**config.mk**
```make
export PLATFORM = ihp-sg13g2
export DESIGN_NAME = freq_meter
export DESIGN_NICKNAME = d
export VERILOG_FILES = /design/src/rtl/freq_meter_pkg.sv /design/src/rtl/sync_edge_det.sv /design/src/rtl/freq_meter.sv
export SDC_FILE = /design/constraint.sdc
export NUM_CORES = 1
export LEC_CHECK = 0
export ABC_AREA = 1
export CAP_MARGIN = 20
export CORE_UTILIZATION = 60
export CTS_BUF_LIST = sg13g2_buf_8 sg13g2_buf_16
export DETAILED_ROUTE_END_ITERATION = 8
export DONT_BUFFER_PORTS = 1
export PLACE_DENSITY = 0.89
export RECOVER_POWER = 100
export SKIP_CTS_REPAIR_TIMING = 1
export SLEW_MARGIN = 20
export SYNTH_ARGS = -nofsm -noshare
export SYNTH_HDL_FRONTEND = slang
export SYNTH_SLANG_ARGS = --single-unit
```
**constraint.sdc**
```tcl
create_clock -name clock_i -period 3.75 [get_ports clock_i]
set_input_delay 0.5625 -clock clock_i [delete_from_list [all_inputs] [get_ports clock_i]]
set_output_delay 0.5625 -clock clock_i [all_outputs]
set_load 0.05 [all_outputs]
```
**src/rtl/freq_meter_pkg.sv**
```systemverilog
// rtl/freq_meter_pkg.sv - shared state type and default parameters for the frequency meter
package freq_meter_pkg;

    typedef enum logic {
        IDLE    = 1'b0,
        MEASURE = 1'b1
    } fm_state_t;

    localparam int unsigned GATE_CYCLES_DEF = 1_000_000;
    localparam int unsigned COUNT_W_DEF     = 24;
    localparam int unsigned SYNC_STAGES_DEF = 2;

endpackage

```
**src/rtl/sync_edge_det.sv**
```systemverilog
// rtl/sync_edge_det.sv - multi-stage synchronizer followed by a one-cycle rising-edge detector
module sync_edge_det #(
    parameter int unsigned STAGES = 2
) (
    input  logic clock_i,
    input  logic reset_n_i,
    input  logic async_i,
    output logic edge_o
);

    logic [STAGES-1:0] sync_q;
    logic              prev_q;

    always_ff @(posedge clock_i or negedge reset_n_i) begin
        if (!reset_n_i) begin
            sync_q <= '0;
            prev_q <= 1'b0;
        end else begin
            sync_q <= {sync_q[STAGES-2:0], async_i};
            prev_q <= sync_q[STAGES-1];
        end
    end

    assign edge_o = sync_q[STAGES-1] & ~prev_q;

endmodule

```
**src/rtl/freq_meter.sv**
```systemverilog
// rtl/freq_meter.sv - gated edge counter; FREQ_METER_MAX_HOLD_EN adds a running max_count_o
module freq_meter
    import freq_meter_pkg::*;
#(
    parameter int unsigned GATE_CYCLES = GATE_CYCLES_DEF,
    parameter int unsigned COUNT_W     = COUNT_W_DEF,
    parameter int unsigned SYNC_STAGES = SYNC_STAGES_DEF
) (
    input  logic               clock_i,
    input  logic               reset_n_i,
    input  logic               meas_clk_i,
    input  logic               enable_i,
    output logic [COUNT_W-1:0] count_o,
    output logic               valid_o,
    output logic               overflow_o,
`ifdef FREQ_METER_MAX_HOLD_EN
    output logic [COUNT_W-1:0] max_count_o,
`endif
    output logic               busy_o
);

    localparam int unsigned GATE_W = $clog2(GATE_CYCLES);

    fm_state_t           state, next_state;
    logic [GATE_W-1:0]   gate_cnt;
    logic [COUNT_W-1:0]  edge_cnt;
    logic                sat_seen;
    logic                edge_pulse;
    logic                window_end;
    logic [COUNT_W:0]    sum;
    logic [COUNT_W-1:0]  sat_sum;

    sync_edge_det #(.STAGES(SYNC_STAGES)) u_edge (
        .clock_i   (clock_i),
        .reset_n_i (reset_n_i),
        .async_i   (meas_clk_i),
        .edge_o    (edge_pulse)
    );

    assign window_end = (state == MEASURE) && (gate_cnt == GATE_W'(GATE_CYCLES - 1));
    assign sum        = {1'b0, edge_cnt} + {{COUNT_W{1'b0}}, edge_pulse};
    assign sat_sum    = sum[COUNT_W] ? {COUNT_W{1'b1}} : sum[COUNT_W-1:0];

    always_ff @(posedge clock_i or negedge reset_n_i) begin
        if (!reset_n_i) state <= IDLE;
        else            state <= next_state;
    end

    // A window that ends in the same cycle enable drops still publishes before idling.
    always_comb begin
        next_state = state;
        case (state)
            IDLE:    if (enable_i) next_state = MEASURE;
            MEASURE: if (!enable_i) next_state = IDLE;
            default: next_state = IDLE;
        endcase
    end

    always_comb begin
        busy_o = (state == MEASURE);
    end

    // sat_seen keeps overflow sticky once the counter has pinned mid-window.
    always_ff @(posedge clock_i or negedge reset_n_i) begin
        if (!reset_n_i) begin
            gate_cnt   <= '0;
            edge_cnt   <= '0;
            sat_seen   <= 1'b0;
            count_o    <= '0;
            overflow_o <= 1'b0;
            valid_o    <= 1'b0;
`ifdef FREQ_METER_MAX_HOLD_EN
            max_count_o <= '0;
`endif
        end else begin
            valid_o <= 1'b0;
            if (state == IDLE || !enable_i || window_end) begin
                gate_cnt <= '0;
                edge_cnt <= '0;
                sat_seen <= 1'b0;
            end else begin
                gate_cnt <= gate_cnt + 1'b1;
                edge_cnt <= sat_sum;
                sat_seen <= sat_seen | sum[COUNT_W];
            end
            if (window_end) begin
                count_o    <= sat_sum;
                overflow_o <= sat_seen | sum[COUNT_W];
                valid_o    <= 1'b1;
            end
`ifdef FREQ_METER_MAX_HOLD_EN
            if (state == IDLE && enable_i)
                max_count_o <= '0;
            else if (window_end && sat_sum > max_count_o)
                max_count_o <= sat_sum;
`endif
        end
    end

endmodule

```
* Word level (Yosys, flattened, before mapping) *
Index checks and enable logic that the tools add are counted.

word-level totals
  input bits = 4
  word-level logic and storage cells = 26
  output and inout port bits = 27
  register bits = 75

operators by class
  bitwise logic cells = 4
  reduce and logical (&&, ||, !) cells = 4
  equality and inequality tests = 1
  mux-type cells = 6
  add/sub/neg operators = 2

operators by type and width
  operator                 number
  $mux W24                 2
  $add A24 B1 Y25          1
  $add A20 B1 Y20 const B  1
  $eq A20 B20 Y1 const B   1
  $mux W20                 1
  $mux W1                  3
  $logic_or A1 B1 Y1       2
  $not A1 Y1               2
  $and A1 B1 Y1            1
  $logic_and A1 B1 Y1      1
  $logic_not A1 Y1         1
  $or A1 B1 Y1             1

* Logic depth before layout (Yosys ltp) *
Gate-level depths: netlist of run 1.

  word-level depth = 5
  gate-level depth with buffers = 14
  gate-level depth less buffers = 13

* Modules after synthesis *
A second synthesis of run 1 with hierarchy kept.

second synthesis, totals
  cell total of the unflattened synthesis = 357
  area total of the unflattened synthesis = 6130.9 um^2

modules (own cells, without submodules)
  module         area each (um^2)  instances  cells each
  freq_meter     5965.7            1          352
  sync_edge_det  165.1             1          5

* Least setup slack after synthesis of run 1 *
OpenSTA, ideal clock, no wires.

  path kind = reg-to-reg
  start point = register u_edge.sync_q[1]
  end point = register count_o[1]
  arrival time = 1.708 ns
  stages on the path, launching flop included = 13
  path slack = 1.924 ns
  clock period less this slack = 1.826 ns
  cell sequence = dfrbpq_1 -> nand3_1 -> nor3_2 -> nand4_1 -> nor3_2 -> nand4_1 -> nor3_2 -> nand4_1 -> buf_4 -> buf_8 -> nand2_1 -> nand2_1 -> nand2_1

on the way
  cells in the longest elaborated chain, start to end = 3

ends and longest elaborated chain
  item                      line                 text
  start: declaration        sync_edge_det.sv:11  logic [STAGES-1:0] sync_q;
  start signal: assignment  sync_edge_det.sv:19  sync_q <= {sync_q[STAGES-2:0], async_i};
  $and A1 B1 Y1             sync_edge_det.sv:24  assign edge_o = sync_q[STAGES-1] & ~prev_q;
  $add A24 B1 Y25           freq_meter.sv:41     assign sum = {1'b0, edge_cnt} + {{COUNT_W{1'b0}}, edge_pulse};
  $mux W24                  freq_meter.sv:42     assign sat_sum = sum[COUNT_W] ? {COUNT_W{1'b1}} : sum[COUNT_W-1:0];
  end signal: assignment    freq_meter.sv:87     count_o <= sat_sum;
  end: declaration          freq_meter.sv:13     output logic [COUNT_W-1:0] count_o,

No other way between the ends.
A chain may end at the register's enable or synchronous reset.

* Final worst setup path of run 1 *
  start point = register u_edge.sync_q[1]
  end point = register overflow_o

on the way
  cells in the longest elaborated chain, start to end = 3

ends and longest elaborated chain
  item                    line                 text
  $and A1 B1 Y1           sync_edge_det.sv:24
  $add A24 B1 Y25         freq_meter.sv:41
  $or A1 B1 Y1            freq_meter.sv:88     overflow_o <= sat_seen | sum[COUNT_W];
  end signal: assignment  freq_meter.sv:88
  end: declaration        freq_meter.sv:15     output logic overflow_o,

No other way between the ends.

==> qor.csv, run 1 <==
stage,metric,value,unit
die,num ports,31,
power_and_ir_drop,clock power share,45.0,%
critical_path,crit end category,flip-flop,
critical_path,Reg2Reg Setup Slack,1.05,ns
power_and_ir_drop,Pleak,239,nW
die,starting density of the core,62.2,%
clocking,CTS Buffer Depth,2,
sta,Setup TNS Final,0,ns
global_route,first-pass GRT wire length,15300,um
clocking,H-tree depth,4,
layout,fin cells,399,
layout,Finished Cell Area,6870,um2
layout,"commonest non-fill, non-tap cell in the layout",nand2_1,
layout,area of the multi-input gates,2110,um2
die,DIE WIDTH,136,um
logic_synthesis,mux cell area share after synthesis,0,%
critical_path,worst r2r dst,overflow_o$_DFFE_PN0P_,
logic_synthesis,largest family of logic cells by synthesized area,simple AND/OR/NAND/NOR gates,
die,core area,9910,um2
sta,Slew Limit Fails,0,
place,Post-DP HPWL,6160,um
die,# Taps,0,
critical_path,worst reg2reg startpoint,u_edge.sync_q[1]$_DFF_PN0_,
clocking,CTS tree,done,
sta,Setup Viol. Count Final,0,
drt,1st-pass router iterations,4,
sta,RSZ-0062 raised after global routing,no,
layout,most frequent cells in the layout,"112 x nand2_1, 75 x dfrbpq_1, 36 x inv_1",
logic_synthesis,syn_nets,377,
drt,DRC,0,
critical_path,worst path cell trace,"nand3_1, nor3_1, nand4_1, nor3_1, nand4_1, nor3_1, nand4_1, buf_1, buf_1, nand2_1, nand2_1, nand2_1",
sta,Rel. slew slack,83.2,%
logic_synthesis,simple-gate share of the synthesized area,27.4,%
die,die extent in y,136,um
critical_path,slowest CP cell,nor3_1,
layout,number of antenna diodes,0,
place,Inst Count DP,377,
power_and_ir_drop,VDD IR max,3050,uV
logic_synthesis,"Seq/Total Area, Yosys",59.6,%
drt,vias per inst,6.17,
sta,Final Hold Vio Count,0,
power_and_ir_drop,combinational share of power,0.4,%
power_and_ir_drop,PwrDens,290,nW/um2
critical_path,CP Buf/Inv Count,2,
critical_path,CP max FO,8,
outcome,outcome,"finished, violations left",
drt,total number of vias,2462,
global_route,Total GRT Usage,7.45,%
logic_synthesis,compound-cell area share of the yosys netlist,4.57,%
power_and_ir_drop,P_int,0.00173,W
clocking,Worst-Skew Late Latency,0.29,ns
drt,DR WL/cell,23.1,um
layout,number of fill cells,415,
place,GPL Wtd Cong,0.461,
drt,Iter 0 DRT Violations,170,
clocking,Clock Sinks,75,
layout,Sequential Area,3670,um2
logic_synthesis,yosys warns,1,
drt,Routed Antenna Nets,0,
global_route,largest net degree at the start of global routing,76,
layout,synth-to-layout area growth,11.5,%
sta,Worst Max-Slew Pin Slew,0.421,ns
sta,Highest Clock Rate,370,MHz
clocking,Clock Tree Root,buf_8,
global_route,vias in the first global route,2438,
critical_path,Critical Path AT,2.87,ns
critical_path,CP Capture Point,overflow_o$_DFFE_PN0P_,
outcome,failing checks,max-fanout violations,
critical_path,CP Launch Type,flip-flop,
critical_path,R2R cell count,12,
logic_synthesis,synth unique cells,23,
power_and_ir_drop,Psw,0.000264,W
place,dpl cell area,6130,um2
layout,share of cells above drive strength 1,4.76,%
logic_synthesis,Post-Synthesis Cells,373,
clocking,total CTS buffers,17,
die,full die area,18600,um2
power_and_ir_drop,switch share,13.3,%
logic_synthesis,Main synth FF type,dfrbpq_1,
logic_synthesis,average size of a mapped cell,16.5,um2
place,# port buffers,0,
logic_synthesis,"Cell Area, Synth",6160,um2
critical_path,Max stage delay on crit path,0.40,ns
global_route,total gr overflow,0,
drt,Routed WL,9220,um
sta,worst clock skew,0.00633,ns
clocking,Worst-path clk slew,0.03,ns
die,row cnt,26,
critical_path,worst path required time,3.92,ns
sta,hold_ws,0.192,ns
critical_path,CP startpoint,u_edge.sync_q[1]$_DFF_PN0_,
layout,final net count,400,
worst_hold_path,min-delay worst type,reg -> reg,
power_and_ir_drop,share of power burned in registers,54.6,%
sta,max-fanout violation count,1,
logic_synthesis,post-synthesis xor/xnor area fraction,2.83,%
global_route,initial antenna violation count,0,
sta,Tcrit/Tclk final,72.1,%
critical_path,cell family with most CP delay,simple AND/OR/NAND/NOR gates,
critical_path,critical path class,reg -> reg,
flow_run,Max-Cap Viols,0,
critical_path,WP depth,12,
logic_synthesis,"FF+latch count, synth",75,
layout,Layout Utilization,69.4,%
sta,Final Critical Period,2.70,ns
==> flip-flops by register name (all words and copies together) (netlist names) <==
signal         flops
valid_o            1
gate_cnt          20
overflow_o         1
count_o           24
u_edge.sync_q      2
sat_seen           1
edge_cnt          24
u_edge.prev_q      1
busy_o             1
==> how the worst min path moves through the flow <==
stage	from	to	cells after the start
CTS	u_edge.sync_q[0]$_DFF_PN0_	u_edge.sync_q[1]$_DFF_PN0_	0
global placement	u_edge.sync_q[0]$_DFF_PN0_	u_edge.sync_q[1]$_DFF_PN0_	0
detailed placement	u_edge.sync_q[0]$_DFF_PN0_	u_edge.sync_q[1]$_DFF_PN0_	0
finish	u_edge.sync_q[0]$_DFF_PN0_	u_edge.sync_q[1]$_DFF_PN0_	0
global route	u_edge.sync_q[0]$_DFF_PN0_	u_edge.sync_q[1]$_DFF_PN0_	0
floorplan	u_edge.sync_q[0]$_DFF_PN0_	u_edge.sync_q[1]$_DFF_PN0_	0
==> synth_stat cells, types with 2 or more instances <==
cell      number  share of area, %
xor2_1         2              0.47
nor2b_1        3              0.44
buf_4          3              0.71
buf_2          2              0.29
and2_1         2              0.29
nand4_1        8               1.4
and3_1         2              0.41
nor2_1        32               3.8
dfrbpq_1      75                60
inv_1         31               2.7
buf_8          2              0.77
nand2b_1      11               1.6
nor3_1        22               3.2
a21oi_1       26               3.8
nor3_2         5               1.3
nand2_1      112                13
o21ai_1        5              0.74
nand3_1        9               1.3
xnor2_1       10               2.4
buf_1          8              0.94
==> area by class of cell <==
class                           count  area share, %
Clock inverter                      5          0.396
Clock buffer                       17           10.9
Multi-Input combinational cell    251           30.7
Sequential cell                    75           53.5
Timing Repair Buffer               19           2.01
Inverter                           32           2.56
==> per-layer routing <==
metal / part of all wire [%] / routed length [um] / global-route usage [%]
Metal2: 57 / 5240 / 21.2
Metal4: 5.0 / 457 / 0.255
Metal3: 37 / 3450 / 9.77
Metal5: 0.75 / 69 / 0
==> stage by stage <==
step                      total power [W]  setup slack (ns)
after floorplan                   0.00110              1.92
after global placement            0.00110              1.57
after detailed placement          0.00110              1.43
after CTS                         0.00201              1.39
after global routing              0.00204             0.658
final                             0.00199              1.05
==> cell families (layout without fill, tap and decap cells) <==
| kind of cell | Yosys count | in the layout |
|---|---|---|
| and+or+nand+nor | 208 | 208 |
| DFF | 75 | 75 |
| buffers and inverters | 47 | 73 |
| AOI/OAI and AO/OA | 31 | 31 |
| xor gates and xnor gates | 12 | 12 |
==> power by group through the flow <==
stage,clock network [W],registers (W),logic (W)
2_1_floorplan,0,0.00110,0.00000569
3_3_place_gp,0,0.00110,0.00000771
3_5_place_dp,0,0.00110,0.00000809
4_1_cts,0.000909,0.00109,0.00000863
5_1_grt,0.000946,0.00109,0.00000963
6_report,0.000897,0.00109,0.00000849
(Power assumes the default switching activity.)
==> run 2: changes to the inputs <==
clock period = 2.5 ns   (was 3.75 ns; I/O delays follow)
==> qor.csv, run 2 (synthesis gave the netlist of run 1 again) <==
stage,metric,value,unit,change
outcome,outcome,"finished, violations left",,unchanged
outcome,failing checks,max-fanout violations,,unchanged
sta,Setup Viol. Count Final,0,,unchanged
critical_path,slowest CP cell,nand4_1,,was nor3_1
clocking,Clock Sinks,75,,unchanged
drt,Iter 0 DRT Violations,149,,was 170
critical_path,Critical Path AT,2.28,ns,was 2.87 ns
critical_path,critical path class,reg -> reg,,unchanged
drt,Routed Antenna Nets,0,,unchanged
sta,Slew Limit Fails,0,,unchanged
clocking,total CTS buffers,17,,unchanged
die,num ports,31,,unchanged
place,Post-DP HPWL,6360,um,was 6160 um
clocking,Worst-path clk slew,0.03,ns,about the same
critical_path,worst path required time,2.67,ns,was 3.92 ns
critical_path,CP Launch Type,flip-flop,,unchanged
die,row cnt,26,,unchanged
power_and_ir_drop,Psw,0.000395,W,was 0.000264 W
layout,top flop regs,"count_o x24, edge_cnt x24, gate_cnt x20",,unchanged
clocking,Clock Tree Root,buf_8,,unchanged
drt,1st-pass router iterations,4,,unchanged
place,# port buffers,0,,unchanged
drt,Routed WL,8930,um,was 9220 um
power_and_ir_drop,clock power share,45.0,%,about the same
sta,Final Critical Period,2.11,ns,was 2.70 ns
power_and_ir_drop,share of power burned in registers,54.6,%,about the same
power_and_ir_drop,PwrDens,431,nW/um2,was 290 nW/um2
critical_path,crit end category,flip-flop,,unchanged
layout,"commonest non-fill, non-tap cell in the layout",nand2_1,,unchanged
drt,DRC,0,,unchanged
power_and_ir_drop,combinational share of power,0.4,%,about the same
critical_path,worst path cell trace,"nand3_1, nor3_2, nand4_1, nor3_2, nand4_1, nor3_2, nand4_1, buf_1, buf_1, nand2_1, nand2_1, nand2_1",,"was nand3_1, nor3_1, nand4_1, nor3_1, nand4_1, nor3_1, nand4_1, buf_1, buf_1, nand2_1, nand2_1, nand2_1"
layout,number of antenna diodes,0,,unchanged
power_and_ir_drop,Final Power,0.00299,W,was 0.00199 W
global_route,vias in the first global route,2440,,was 2438
global_route,largest net degree at the start of global routing,76,,unchanged
drt,vias per inst,6.16,,was 6.17
sta,Highest Clock Rate,474,MHz,was 370 MHz
clocking,H-tree depth,4,,unchanged
critical_path,CP max FO,8,,unchanged
drt,DR WL/cell,22.2,um,was 23.1 um
clocking,Worst-Skew Late Latency,0.29,ns,about the same
sta,Setup TNS Final,0,ns,unchanged
sta,Final Hold Vio Count,0,,unchanged
power_and_ir_drop,VDD IR max,4730,uV,was 3050 uV
sta,worst clock skew,0.00440,ns,was 0.00633 ns
global_route,Total GRT Usage,7.16,%,was 7.45%
die,full die area,18600,um2,unchanged
die,starting density of the core,62.2,%,unchanged
clocking,CTS tree,done,,unchanged
worst_hold_path,hold depth,0,,unchanged
sta,max-fanout violation count,1,,unchanged
critical_path,Max stage delay on crit path,0.24,ns,was 0.40 ns
sta,Tcrit/Tclk final,84.3,%,was 72.1%
die,DIE WIDTH,136,um,unchanged
die,core area,9910,um2,unchanged
power_and_ir_drop,switch share,13.2,%,was 13.3%
global_route,total gr overflow,0,,unchanged
sta,hold_ws,0.116,ns,was 0.192 ns
layout,share of cells above drive strength 1,5.72,%,was 4.76%
power_and_ir_drop,P_int,0.00259,W,was 0.00173 W
die,die extent in y,136,um,unchanged
layout,final net count,403,,was 400
global_route,initial antenna violation count,0,,unchanged
global_route,first-pass GRT wire length,14800,um,was 15300 um
power_and_ir_drop,Pleak,236,nW,was 239 nW
layout,synth-to-layout area growth,12.4,%,was 11.5%
die,# Taps,0,,unchanged
worst_hold_path,min-delay worst type,in -> reg,,was reg -> reg
sta,Worst Max-Slew Pin Slew,0.262,ns,was 0.421 ns
sta,RSZ-0062 raised after global routing,no,,unchanged
clocking,CTS Buffer Depth,2,,unchanged
layout,number of fill cells,432,,was 415
layout,most frequent cells in the layout,"113 x nand2_1, 75 x dfrbpq_1, 36 x inv_1",,"was 112 x nand2_1, 75 x dfrbpq_1, 36 x inv_1"
place,GPL Wtd Cong,0.469,,was 0.461
sta,Rel. slew slack,89.6,%,was 83.2%
drt,total number of vias,2475,,was 2462
flow_run,Max-Cap Viols,0,,unchanged
critical_path,R2R cell count,12,,unchanged
## run 2: cell types whose count changed in the layout (fill, tap and decap cells not counted)
cell | before | now
nand2_1 | 112 | 113
nor3_2 | 0 | 5
buf_1 | 19 | 22
nor3_1 | 27 | 22
nand2_2 | 1 | 0
## run 2: worst max-delay path, delay by kind of cell (launching register included)
| kind | cells | cell delay (ns) |
|---|---|---|
| flops | 1 | 0.19 |
| buf+inv | 2 | 0.32 |
| simple gates | 10 | 1.48 |
## run 2: area by class of cell
cell class              instances  area, um2  share of cell area (%)
clock buffers                  17        749                    10.8
multi-input cells             251       2140                    30.9
inverters                      32        176                    2.54
flip-flops and latches         75       3670                    53.1
clock inverters                 5       27.2                   0.393
repair buffers                 22        160                    2.31
## run 2: worst paths after layout
check                                           startpoint                         end  slack [ns]
worst max-delay path            u_edge.sync_q[1]$_DFF_PN0_      count_o[7]$_DFFE_PN0P_        0.39
worst min-delay path                              enable_i            busy_o$_DFF_PN0_        0.12
min in group asynchronous                        reset_n_i      gate_cnt[14]$_DFF_PN0_        0.19
worst min register to register  u_edge.sync_q[0]$_DFF_PN0_  u_edge.sync_q[1]$_DFF_PN0_        0.19
max in group asynchronous                        reset_n_i     count_o[14]$_DFFE_PN0P_        2.27
worst max register to register  u_edge.sync_q[1]$_DFF_PN0_      count_o[7]$_DFFE_PN0P_        0.39
## run 2: stage by stage
| step | cells | utilization, % | cell area (um2) | setup slack [ns] |
|---|---|---|---|---|
| floorplan | 373 | - | 6160 | 0.674 |
| global placement | 379 | 62.1 | 6150 | 0.484 |
| detailed placement | 379 | 62.1 | 6150 | 0.335 |
| CTS | 401 | 69.9 | 6930 | 0.318 |
| global route | 402 | 69.9 | 6930 | 0.0926 |
| finish | 402 | 69.9 | 6930 | 0.391 |
## run 2: power groups by stage
stage / sequential, W / clock [W] / combinational (W)
floorplan: 0.00164 / 0 / 0.00000852
global placement: 0.00164 / 0 / 0.0000115
detailed placement: 0.00164 / 0 / 0.0000118
CTS: 0.00163 / 0.00136 / 0.0000119
global route: 0.00163 / 0.00141 / 0.0000135
finish: 0.00163 / 0.00134 / 0.0000117
## run 2: layer usage
metal	vias up	wire length, um	global-route usage [%]
Metal3	26	3640	9.97
Metal1	1305	-	-
Metal5	-	0	0
Metal4	0	138	0
Metal2	1144	5150	19.9
